**src/rtl/dct8_odd_acc.sv**
```systemverilog
// -----------------------------------------------------------------------------
// dct8_odd_acc
//   Serial odd-part accumulator of the 8-point DCT-II. Takes the four odd
//   butterfly differences o0..o3 one per accepted beat, scales each by the
//   odd-row constants 89/75/50/18 with shift-add logic, and accumulates the
//   four odd outputs y1/y3/y5/y7. On the fourth beat the sums are rounded,
//   right-shifted by SHIFT, clipped to 16 bits and registered for output.
//
// Parameters
//   SHIFT      final right-shift applied to the sums (1..8)
//
// Ports
//   clk        clock, rising-edge
//   rst_n      asynchronous active-low reset
//   in_valid   in_data holds a valid odd difference
//   in_ready   block can take in_data this cycle
//   in_data    12-bit signed odd difference, k = 0,1,2,3 in order
//   out_valid  out_y* hold a completed column
//   out_ready  downstream takes the outputs this cycle
//   out_y1..7  16-bit signed rounded, clipped odd coefficients
// -----------------------------------------------------------------------------
module dct8_odd_acc #(
  parameter int SHIFT = 3
) (
  input  logic               clk,
  input  logic               rst_n,
  input  logic               in_valid,
  output logic               in_ready,
  input  logic        [11:0] in_data,
  output logic               out_valid,
  input  logic               out_ready,
  output logic signed [15:0] out_y1,
  output logic signed [15:0] out_y3,
  output logic signed [15:0] out_y5,
  output logic signed [15:0] out_y7
);

  localparam logic signed [21:0] RND = 22'sd1 <<< (SHIFT - 1);

  // State
  logic        [1:0]  k_q, k_d;
  logic signed [20:0] acc1_q, acc3_q, acc5_q, acc7_q;
  logic signed [20:0] acc1_d, acc3_d, acc5_d, acc7_d;
  logic signed [15:0] y1_q, y3_q, y5_q, y7_q;
  logic signed [15:0] y1_d, y3_d, y5_d, y7_d;
  logic               out_valid_q, out_valid_d;

  // Handshake
  logic in_acc, out_acc, last_acc;

  assign in_ready = !(out_valid_q && !out_ready);
  assign in_acc   = in_valid && in_ready;
  assign out_acc  = out_valid_q && out_ready;
  assign last_acc = in_acc && (k_q == 2'd3);

  // Shift-add multiples of the input, 20-bit signed
  logic signed [19:0] x, m9, m25, m18, m50, m75, m89;

  assign x   = {{8{in_data[11]}}, in_data};
  assign m9  = x + (x <<< 3);
  assign m25 = m9 + (x <<< 4);
  assign m18 = m9 <<< 1;
  assign m50 = m25 <<< 1;
  assign m75 = (m25 <<< 2) - m25;   // 100x - 25x
  assign m89 = m25 + (x <<< 6);

  function automatic logic signed [20:0] ext(input logic signed [19:0] v);
    return {v[19], v};
  endfunction

  // Round half-up, arithmetic shift, saturate to 16 bits.
  function automatic logic signed [15:0] round_clip(input logic signed [20:0] s);
    logic signed [21:0] r;
    r = ($signed({s[20], s}) + RND) >>> SHIFT;
    if (r > 22'sd32767)       return 16'sh7fff;
    else if (r < -22'sd32768) return 16'sh8000;
    else                      return r[15:0];
  endfunction

  // Per-beat signed terms selected by the sample index
  logic signed [20:0] t1, t3, t5, t7;

  // NOTE: every signal driven from always_comb gets a default up front so no
  // path leaves it unassigned; otherwise synthesis infers a latch.
  always_comb begin
    t1 = '0;
    t3 = '0;
    t5 = '0;
    t7 = '0;
    unique case (k_q)
      2'd0: begin t1 =  ext(m89); t3 =  ext(m75); t5 =  ext(m50); t7 =  ext(m18); end
      2'd1: begin t1 =  ext(m75); t3 = -ext(m18); t5 = -ext(m89); t7 = -ext(m50); end
      2'd2: begin t1 =  ext(m50); t3 = -ext(m89); t5 =  ext(m18); t7 =  ext(m75); end
      2'd3: begin t1 =  ext(m18); t3 = -ext(m50); t5 =  ext(m75); t7 = -ext(m89); end
      default: ;
    endcase
  end

  // Next-state logic
  logic signed [20:0] s1, s3, s5, s7;

  assign s1 = acc1_q + t1;
  assign s3 = acc3_q + t3;
  assign s5 = acc5_q + t5;
  assign s7 = acc7_q + t7;

  always_comb begin
    k_d         = k_q;
    acc1_d      = acc1_q;
    acc3_d      = acc3_q;
    acc5_d      = acc5_q;
    acc7_d      = acc7_q;
    y1_d        = y1_q;
    y3_d        = y3_q;
    y5_d        = y5_q;
    y7_d        = y7_q;
    out_valid_d = out_valid_q;

    if (out_acc) out_valid_d = 1'b0;

    if (in_acc) begin
      k_d = k_q + 2'd1;   // wraps 3 -> 0
      if (last_acc) begin
        // Column complete: publish the results and start the next column
        // from zero. A simultaneous output accept is overridden here.
        acc1_d      = '0;
        acc3_d      = '0;
        acc5_d      = '0;
        acc7_d      = '0;
        y1_d        = round_clip(s1);
        y3_d        = round_clip(s3);
        y5_d        = round_clip(s5);
        y7_d        = round_clip(s7);
        out_valid_d = 1'b1;
      end else begin
        acc1_d = s1;
        acc3_d = s3;
        acc5_d = s5;
        acc7_d = s7;
      end
    end
  end

  // NOTE: state registers use non-blocking assignments so every flop samples
  // the pre-edge values, independent of statement order.
  always_ff @(posedge clk or negedge rst_n) begin
    if (!rst_n) begin
      k_q         <= '0;
      acc1_q      <= '0;
      acc3_q      <= '0;
      acc5_q      <= '0;
      acc7_q      <= '0;
      y1_q        <= '0;
      y3_q        <= '0;
      y5_q        <= '0;
      y7_q        <= '0;
      out_valid_q <= 1'b0;
    end else begin
      k_q         <= k_d;
      acc1_q      <= acc1_d;
      acc3_q      <= acc3_d;
      acc5_q      <= acc5_d;
      acc7_q      <= acc7_d;
      y1_q        <= y1_d;
      y3_q        <= y3_d;
      y5_q        <= y5_d;
      y7_q        <= y7_d;
      out_valid_q <= out_valid_d;
    end
  end

  assign out_valid = out_valid_q;
  assign out_y1    = y1_q;
  assign out_y3    = y3_q;
  assign out_y5    = y5_q;
  assign out_y7    = y7_q;

endmodule

```
**config.mk**
```make
export PLATFORM = asap7
export DESIGN_NAME = dct8_odd_acc
export DESIGN_NICKNAME = d
export VERILOG_FILES = /design/src/rtl/dct8_odd_acc.sv
export SDC_FILE = /design/constraint.sdc
export NUM_CORES = 1
export LEC_CHECK = 0
export BUFFER_PORTS_ARGS = -buffer_cell BUFx4_ASAP7_75t_R
export CORE_ASPECT_RATIO = 0.6
export CORE_UTILIZATION = 40
export CORNER = TC
export CTS_CLUSTER_DIAMETER = 40
export DETAILED_ROUTE_END_ITERATION = 7
export HOLD_SLACK_MARGIN = 12.0
export PLACE_DENSITY_LB_ADDON = 0.08
export SYNTH_ARGS = -nofsm -noshare
export SYNTH_HDL_FRONTEND = slang
export SYNTH_SLANG_ARGS = --single-unit
```
**constraint.sdc**
```tcl
# times in ps, capacitances in fF
create_clock -name clk -period 2450 [get_ports clk]
set_clock_uncertainty 5 [all_clocks]
set_input_delay 490 -clock clk [delete_from_list [all_inputs] [get_ports clk]]
set_output_delay 490 -clock clk [all_outputs]
set_load 0.5 [all_outputs]
```
# After elaboration in Yosys (flattened, before gate mapping)
# Cells that the tools add are included.
# W data, S select, Z words.
[word_totals]
ff_bits = 151
inputBits = 16
output_inout_bits = 66
wordCells = 64
[classes]
add_sub_neg = 16
n_lt_le_gt_ge = 8
n_eq_ne = 3
muxes = 19
n_reduce_logical = 8
[ops]
columns = ["op", "n"]
rows = [
  ["$pmux W21 S4", 4],
  ["$mux W16", 8],
  ["$add A21 B4 Y22 const B", 4],
  ["$add A21 B21 Y21", 4],
  ["$mux W21", 4],
  ["$gt A19 B16 Y1 const B", 4],
  ["$lt A19 B16 Y1 const B", 4],
  ["$neg A17 Y21", 1],
  ["$neg A18 Y21", 1],
  ["$neg A19 Y21", 1],
  ["$sub A19 B17 Y20", 1],
  ["$add A17 B18 Y19", 1],
  ["$add A16 B16 Y17", 1],
  ["$add A12 B15 Y16", 1],
  ["$eq A2 B2 Y1 const B", 2],
  ["$logic_and A1 B1 Y1", 4],
  ["$mux W1", 3],
  ["$add A2 B1 Y2 const B", 1],
  ["$eq A2 B1 Y1 const B", 1],
  ["$logic_not A1 Y1", 2],
  ["$logic_not A2 Y1", 1],
  ["$reduce_and A2 Y1", 1],
]

# Logic depth before layout (Yosys ltp)
# Gate-level depths: netlist of the first run.
[depth]
word_depth = 10
mapped_depth = 43
mapped_depth_nobuf = 39

# Worst setup path before layout of the first run
# Ideal clock, no wire load.
[synth_path]
kind = "input-to-reg"
startpoint = "input in_data[3]"
endpoint = "register y1_q[13] (netlist: out_y1[13])"
setup_time_ps = 21.5
arrival_ps = 1705.3
t_required_ps = 2423.5
path_slack_ps = 718.1
stages = 38
n_path_buf = 4
path_cell_list = "BUFx6f -> BUFx2 -> BUFx2 -> AND2x2 -> FAx1 -> XNOR2x2 -> XNOR2x2 -> FAx1 -> FAx1 -> INVx1 -> FAx1 -> FAx1 -> NOR2x1 -> AOI21x1 -> AO21x1 -> FAx1 -> INVx1 -> FAx1 -> [2 not listed] -> AO21x1 -> OAI21x1 -> MAJx2 -> FAx1 -> INVx1 -> FAx1 -> AO21x1 -> AO22x1 -> AO222x2 -> NAND2x1 -> INVx1 -> FAx1 -> XNOR2x2 -> XNOR2x2 -> NAND2x1 -> AOI21x1 -> BUFx2 -> AO221x1"
[synth_between]
elab_chain_len = 9
elab_cells_between_ends = 11
classes_between = "6 x add/sub; 2 x order compare; 3 x mux"
[synth_lines]
columns = ["element", "line", "rtl"]
rows = [
  ["start: declaration", "29", "input logic [11:0] in_data,"],
  ["$add A12 B15 Y16", "60", "assign m9 = x + (x <<< 3);"],
  ["$add A16 B16 Y17", "61", "assign m25 = m9 + (x <<< 4);"],
  ["$sub A19 B17 Y20 or $add A17 B18 Y19 (tied branches)", "64, 65", ""],
  ["$pmux W21 S4 *", "90", "unique case (k_q)"],
  ["$add A21 B21 Y21 *", "102", "assign s1 = acc1_q + t1;"],
  ["$add A21 B4 Y22 *", "74", "r = ($signed({s[20], s}) + RND) >>> SHIFT;"],
  ["$lt A19 B16 Y1", "76", "else if (r < -22'sd32768) return 16'sh8000;"],
  ["$mux W16", "76", ""],
  ["$mux W16 *", "75", "if (r > 22'sd32767) return 16'sh7fff;"],
  ["end signal: assignment", "164", "y1_q <= y1_d;"],
  ["end: declaration", "44", "logic signed [15:0] y1_q, y3_q, y5_q, y7_q;"],
]
# Every way passes the cells marked *; elsewhere a longest branch is shown, timed or not.
# A chain may end at the register's enable or synchronous reset.

# Worst setup path in the final report of the first run
[layout_path]
startpoint = "input in_data[0]"
endpoint = "register y7_q[0] (netlist: out_y7[0])"
[layout_between]
elab_chain_len = 10
elab_cells_between_ends = 13
classes_between = "8 x add/sub; 2 x order compare; 3 x mux"
[layout_lines]
columns = ["element", "line", "rtl"]
rows = [
  ["$add A12 B15 Y16", "60", ""],
  ["$add A16 B16 Y17", "61", ""],
  ["$add A17 B18 Y19", "65", "assign m89 = m25 + (x <<< 6);"],
  ["$neg A19 Y21", "94", "2'd3: begin t1 = ext(m18); t3 = -ext(m50); t5 = ext(m75); t7 = -ext(m89); end"],
  ["$pmux W21 S4 *", "90", ""],
  ["$add A21 B21 Y21 *", "105", "assign s7 = acc7_q + t7;"],
  ["$add A21 B4 Y22 *", "74", ""],
  ["$lt A19 B16 Y1", "76", ""],
  ["$mux W16", "76", ""],
  ["$mux W16 *", "75", ""],
  ["end signal: assignment", "167", "y7_q <= y7_d;"],
  ["end: declaration", "44", ""],
]
# Marks and branches as above.

==> out/results.ini, run 1 <==
[cts]
clock-sinks = 151
cts-root-buf = BUFx8
cts_buffers = 25
clk_latency_ps = 88
clkSlewWorstSetupHoldPaths_ps = 17
cts_tree = built
htreeDepth = 4
holdBufCountCts = 0
postCtsSetupRepairBufs = 0
cts_buffer_depth = 3
post_cts_resized = 0

[routing]
routedWlPerCell_microns = 2.962
m4_length_microns = 704
firstDrtPassIters = 5
wl_m3_mm = 3.133
drc = 0
drtIter0Drc = 694
wl_mm = 7.253
avgViaCountPerCell = 8.740
top_layer_used = M5
via_count = 21400
drtAntennaViolNets = 0
wl_m2_mm = 3.337

[placed_design]
port_buffers = 81
place_area_sq_um = 281.0
gp_congestion = 0.5789
dp_hpwl_mm = 5.574
dpl.cell_count = 2418

[hold_path]
hp-class = flop to flop
min_path_cells = 1
whs_endpoint = acc1_q[5]
min_from = acc1_q[5]

[layout]
final_nets = 2330
synthToLayoutAreaGrowth_pct = 6.004
design_area_sq_um = 287.3
diodes = 0
drive_gt1_share_pct = 32.92
final_cells = 2449

[floorplanning]
die_area_sq_um = 789.0
rows = 74
initial_core_util_pct = 40.44
chipHeight_microns = 22.16
die_w_microns = 35.60
pin_count = 82
coreArea_sq_um = 670.0

[sta]
hold_viol = 0
tns_ps = 0
max_clock_freq_ghz = 0.5570
finalSetupViolations = 0
tightest_slew_ps = 299.8
maxSlewHeadroom_pct = 6.307
period_share_pct = 73.28
min_period_ps = 1795
drv_slew = 0
rsz0062_at_grt = false
holdWs_ps = 50.40

[critical_path]
ff2ff_setup_slack_ps = 1316
worstSetupPathType = input pin to flop
critPathRequiredTime_ps = 2509
r2r-start = k_q[1]
path_common_cell = FAx1
startpoint_type = input pin
cp_slowest_cell = FAx1
end_kind = flop
slowest_delay_ps = 132
r2r_end = out_y7[0]
cp_data_arrival_time_ps = 1854
path_max_fanout = 35
worstRegToRegCells = 31

[global_route]
grt_max_degree = 97
track_usage_pct = 10.82
first_global_vias = 18130
grt_overflow = 0
grt_pass1_wl_mm = 10.69

[logic_synthesis]
synth_area_leader_cell = DFFASRHQNx1
synthTopCellsByCount = INVx1, AO21x1, DFFASRHQNx1
synth.most_common_cell = INVx1
ys_ff_latch = 151
seq_area_frac_synth_pct = 21.12
synth_cells = 2137
yosys_warnings = 1
synth_top_cell_area_share_pct = 21.12
ys_async_sr_fraction_pct = 100.0
synth.distinct_cells = 50
syn-cell-area_sq_um = 271.0
synth_flop_cell = DFFASRHQNx1
avgSynthCellArea_sq_um = 0.1268
synth_area_leaders = DFFASRHQNx1, XNOR2x2, AO21x1, FAx1, AND2x2

[flow_run]
drv_cap = 0

[outcome]
outcome = complete, no violations

==> cell type report <==
type                            instances  area [sq um]
Multi-Input combinational cell       1615         192.4
Tie cell                              151         6.605
Tap cell                              186         5.424
Inverter                              221         9.783
Sequential cell                       151         57.24
Clock buffer                           31         6.211
Timing Repair Buffer                   94         9.637
Fill cell                            3486         382.8
==> logic make-up (layout without fill, tap and decap cells) <==
| group | count (synthesis) | count (layout) | share of synthesized area [%] |
|---|---|---|---|
| AOI/OAI and AO/OA | 682 | 682 | 32.22 |
| xor gates and xnor gates | 172 | 172 | 10.20 |
| adders and majority gates | 91 | 91 | 5.886 |
| buffers and inverters | 370 | 346 | 7.877 |
| DFF | 151 | 151 | 21.12 |
| other | 1 | 151 | 0.01614 |
| and+or+nand+nor | 670 | 670 | 22.68 |
==> placed cells by master, fill, tap and decap left out, types with 62 or more instances in the layout <==
cell type,netlist,final
INVx1,219,217
AO21x1,179,179
DFFASRHQNx1,151,151
TIEHIx1,1,151
AND2x2,127,127
XNOR2x2,119,119
NAND2x1,114,114
AND3x1,107,107
OR3x1,98,98
BUFx4,0,81
NOR2x1,65,65
OA211x2,62,62
==> per-stage QoR <==
stage                     util (%)  setup WS [ps]
after CTS                    42.87          665.9
after detailed placement     41.95          574.8
after floorplan                  -          718.1
after global routing         42.87          589.9
final                        42.87          654.8
after global placement       41.95          600.4
==> critical path: cells and delay by family <==
kind	cells	cell delay, ps
xor+xnor	1	40
fa+ha+maj	10	616
compound gates	11	375
buf+inv	3	136
simple gates	4	171
==> routing by layer <==
metal / vias to the layer above / GRT usage, %
M1: 7624 / -
M2: 12410 / 30.15
M3: 1274 / 18.92
M4: 95 / 2.825
M5: 0 / 1.071
M6: 0 / 0
M7: - / 0
==> registers in the layout (all words and copies together) (netlist names) <==
register   cells
acc5_q        21
out_valid      1
out_y3        16
k_q            2
acc7_q        21
out_y1        16
out_y5        16
out_y7        16
acc1_q        21
acc3_q        21
==> how the worst max path moves through the flow <==
stage | from | to | depth (start not counted)
finish | in_data[0] | out_y7[0] | 29
global route | in_data[0] | out_y1[0] | 34
CTS | in_data[0] | out_y1[6] | 34
detailed placement | in_data[0] | out_y1[6] | 34
global placement | in_data[0] | out_y1[3] | 34
floorplan | in_data[3] | out_y1[13] | 38
Power of run 1 is left out: the tool's default activity adds up to more than one toggle a clock period on the data nets, which glitch-free logic cannot reach.
==> run 2, diff against run 1 <==
==> constraint.sdc (replaced) <==
# times in ps, capacitances in fF
create_clock -name clk -period 1766 [get_ports clk]
set_clock_uncertainty 5 [all_clocks]
set_input_delay 353.2 -clock clk [delete_from_list [all_inputs] [get_ports clk]]
set_output_delay 353.2 -clock clk [all_outputs]
set_load 0.5 [all_outputs]
==> out/results.ini, run 2 (same netlist as run 1, synthesis figures left out) <==
[layout]
n_fill_cell = 3413
design_area_sq_um = 287.9
synthToLayoutAreaGrowth_pct = 6.225
layout_commonest_cell = INVx1
final_nets = 2334
drive_gt1_share_pct = 33.07
final_cells = 2454
layout_common_cells = INVx1, AO21x1, DFFASRHQNx1, TIEHIx1, AND2x2
diodes = 0

[cts]
htreeDepth = 4
clk_latency_ps = 88
holdBufCountCts = 0
postCtsSetupRepairBufs = 0
cts_tree = built
clock-sinks = 151
clkSlewWorstSetupHoldPaths_ps = 16
cts_buffers = 25
cts_buffer_depth = 3
cts-root-buf = BUFx8
post_cts_resized = 0

[hold_path]
hp-class = flop to flop
min_path_cells = 1

[floorplanning]
coreArea_sq_um = 670.0
initial_core_util_pct = 40.44
pin_count = 82
chipHeight_microns = 22.16
rows = 74
die_area_sq_um = 789.0
die_w_microns = 35.60

[sta]
rsz0062_at_grt = false
tns_ps = 0
period_share_pct = 92.75
tightest_slew_ps = 218.5
finalSetupViolations = 0
min_period_ps = 1638
max_clock_freq_ghz = 0.6105
drv_slew = 0
holdWs_ps = 51.42
maxSlewHeadroom_pct = 31.71
hold_viol = 0

[placed_design]
dp_hpwl_mm = 5.540
place_area_sq_um = 281.3
gp_congestion = 0.5899
dpl.cell_count = 2422
port_buffers = 81

[critical_path]
worstSetupPathType = input pin to flop
worstRegToRegCells = 35
path_max_fanout = 15
cp_slowest_cell = FAx1
end_kind = flop
cp_data_arrival_time_ps = 1696
critPathRequiredTime_ps = 1824
startpoint_type = input pin
path_common_cell = FAx1
slowest_delay_ps = 168

[global_route]
grt_overflow = 0
first_global_vias = 18260
grt_max_degree = 71
grt_pass1_wl_mm = 10.77
track_usage_pct = 10.86

[routing]
wl_m2_mm = 3.287
routedWlPerCell_microns = 2.966
drtIter0Drc = 657
via_count = 21420
wl_m3_mm = 3.213
wl_mm = 7.279
avgViaCountPerCell = 8.729
drtAntennaViolNets = 0
m4_length_microns = 688
firstDrtPassIters = 4
drc = 0

[outcome]
outcome = complete, no violations

[flow_run]
drv_cap = 0

-- run 2: changes by cell type in the layout (fill, tap and decap cells not counted), sizes merged --
| cell | previous run | this run |
|---|---|---|
| BUF | 125 | 130 |
-- run 2: worst paths after layout --
path | startpoint | end | slack [ps]
max | in_data[0] | out_y1[1] | 128
min | acc1_q[8] | acc1_q[8] | 51
max reg2reg | k_q[1] | out_y1[1] | 572
min reg2reg | acc1_q[8] | acc1_q[8] | 51
max in group asynchronous | rst_n | acc5_q[5] | 1285
min in group asynchronous | rst_n | out_y7[1] | 280
-- run 2: final cells by class --
type,instances,area (sq um),share of cell area [%]
multi-input combinational,1615,192.4,66.82
sequential,151,57.24,19.89
timing repair buffer,98,9.929,3.449
inverter,221,9.783,3.399
tie,151,6.605,2.294
clock buffer,32,6.517,2.264
tap,186,5.424,1.884
-- run 2: layer usage --
layer | track usage, % | vias up | share of wire [%]
M2 | 29.38 | 12410 | 45
M7 | 0 | - | 0
M1 | - | 7631 | -
M6 | 0 | 0 | 0
M5 | 1.133 | 0 | 1.2
M3 | 19.49 | 1265 | 44
M4 | 3.134 | 110 | 9.5
-- run 2: worst max-delay path, delay by kind of cell --
| kind | cells | cell delay [ps] |
|---|---|---|
| buffers and inverters | 8 | 168 |
| AND/OR/NAND/NOR | 5 | 133 |
| adder cells (fa/ha/maj) | 12 | 731 |
| AO/OA/AOI/OAI | 9 | 292 |
-- run 2: per-stage QoR --
step / worst slack (ps) / utilization (%)
CTS: 137.2 / 42.96
detailed placement: 46.52 / 41.99
finish: 128.1 / 42.96
global placement: 63.67 / 41.99
floorplan: 170.9 / -
global route: 68.99 / 42.96
Power of run 2 is left out for the same reason.
==> run 3, diff against run 2 <==
--- a/config.mk
+++ b/config.mk
@@ -13,6 +13,7 @@
 export DETAILED_ROUTE_END_ITERATION = 7
 export HOLD_SLACK_MARGIN = 12.0
 export PLACE_DENSITY_LB_ADDON = 0.08
+export RECOVER_POWER = 50
 export SYNTH_ARGS = -nofsm -noshare
 export SYNTH_HDL_FRONTEND = slang
 export SYNTH_SLANG_ARGS = --single-unit
==> out/results.ini, run 3 (same netlist as run 1, synthesis figures left out) <==
[layout]
synthToLayoutAreaGrowth_pct = 6.198
n_fill_cell = 3415
layout_commonest_cell = INVx1
drive_gt1_share_pct = 33.07
final_nets = 2334
layout_common_cells = INVx1, AO21x1, DFFASRHQNx1, TIEHIx1, AND2x2
diodes = 0

[floorplanning]
rows = 74
die_w_microns = 35.60
chipHeight_microns = 22.16
die_area_sq_um = 789.0
coreArea_sq_um = 670.0
initial_core_util_pct = 40.44
pin_count = 82

[sta]
hold_viol = 0
tns_ps = 0
holdWs_ps = 51.37
period_share_pct = 92.71
rsz0062_at_grt = false
finalSetupViolations = 0
maxSlewHeadroom_pct = 6.266
tightest_slew_ps = 299.9
min_period_ps = 1637
drv_slew = 0
max_clock_freq_ghz = 0.6108

[cts]
htreeDepth = 4
cts_buffer_depth = 3
post_cts_resized = 0
clkSlewWorstSetupHoldPaths_ps = 16
holdBufCountCts = 0
postCtsSetupRepairBufs = 0
cts_buffers = 25
clock-sinks = 151
cts-root-buf = BUFx8
clk_latency_ps = 88
cts_tree = built

[placed_design]
port_buffers = 81
dp_hpwl_mm = 5.540
gp_congestion = 0.5899

[critical_path]
worstSetupPathType = input pin to flop
path_common_cell = FAx1
end_kind = flop
critPathRequiredTime_ps = 1824
cp_slowest_cell = FAx1
cp_data_arrival_time_ps = 1695
startpoint_type = input pin
path_max_fanout = 15
slowest_delay_ps = 137

[routing]
wl_mm = 7.283
drc = 0
routedWlPerCell_microns = 2.968
avgViaCountPerCell = 8.726
drtAntennaViolNets = 0
firstDrtPassIters = 4
m4_length_microns = 683
via_count = 21410
wl_m2_mm = 3.281
wl_m3_mm = 3.231
drtIter0Drc = 649

[outcome]
outcome = complete, no violations

[global_route]
grt_overflow = 0
grt_pass1_wl_mm = 10.77
first_global_vias = 18260
track_usage_pct = 10.86
grt_max_degree = 71

[flow_run]
drv_cap = 0

[hold_path]
hp-class = flop to flop

-- run 3: cell types whose count changed in the layout (fill, tap and decap cells not counted) --
| cell | change |
|---|---|
| BUFx2 | +4 |
| BUFx3 | -3 |
| BUFx4 | -1 |
-- run 3: worst max-delay path, delay by kind of cell --
family / cells / cell delay (ps)
xor gates and xnor gates: 2 / 77
AOI/OAI and AO/OA: 9 / 296
adders and majority gates: 12 / 664
and+or+nand+nor: 5 / 139
buffers and inverters: 5 / 147
-- run 3: metal layers --
layer	vias up	GRT usage, %	part of all wire [%]
M7	-	0	0
M4	100	3.134	9.4
M3	1204	19.49	44
M1	7630	-	-
M6	0	0	0
M5	0	1.133	1.2
M2	12480	29.38	45
-- run 3: worst paths after layout --
check | startpoint | to | slack (ps) | cells past startpoint
max | in_data[0] | out_y1[1] | 129 | 33
min | acc1_q[8] | acc1_q[8] | 51 | 1
max reg2reg | k_q[1] | out_y1[1] | 575 | 35
min reg2reg | acc1_q[8] | acc1_q[8] | 51 | 1
max in group asynchronous | rst_n | acc5_q[5] | 1197 | 2
min in group asynchronous | rst_n | out_y7[1] | 304 | 1
-- run 3: area by class of cell --
| type | instances | area (sq um) | share of cell area (%) |
|---|---|---|---|
| Tap cell | 186 | 5.424 | 1.885 |
| Timing Repair Buffer | 98 | 9.856 | 3.425 |
| Sequential cell | 151 | 57.24 | 19.89 |
| Tie cell | 151 | 6.605 | 2.295 |
| Multi-Input combinational cell | 1615 | 192.4 | 66.84 |
| Clock buffer | 32 | 6.517 | 2.265 |
| Inverter | 221 | 9.783 | 3.400 |
-- run 3: per-stage QoR --
stage | area, sq um | utilization, % | worst slack (ps) | std cells
3_5_place_dp | 281.3 | 41.99 | 46.52 | 2422
5_1_grt | 287.8 | 42.95 | 68.99 | 2454
2_1_floorplan | 277.5 | - | 170.9 | 2287
3_3_place_gp | 281.3 | 41.99 | 63.67 | 2422
6_report | 287.8 | 42.95 | 128.7 | 2454
4_1_cts | 287.9 | 42.96 | 137.2 | 2454
Power of run 3 is left out for the same reason.
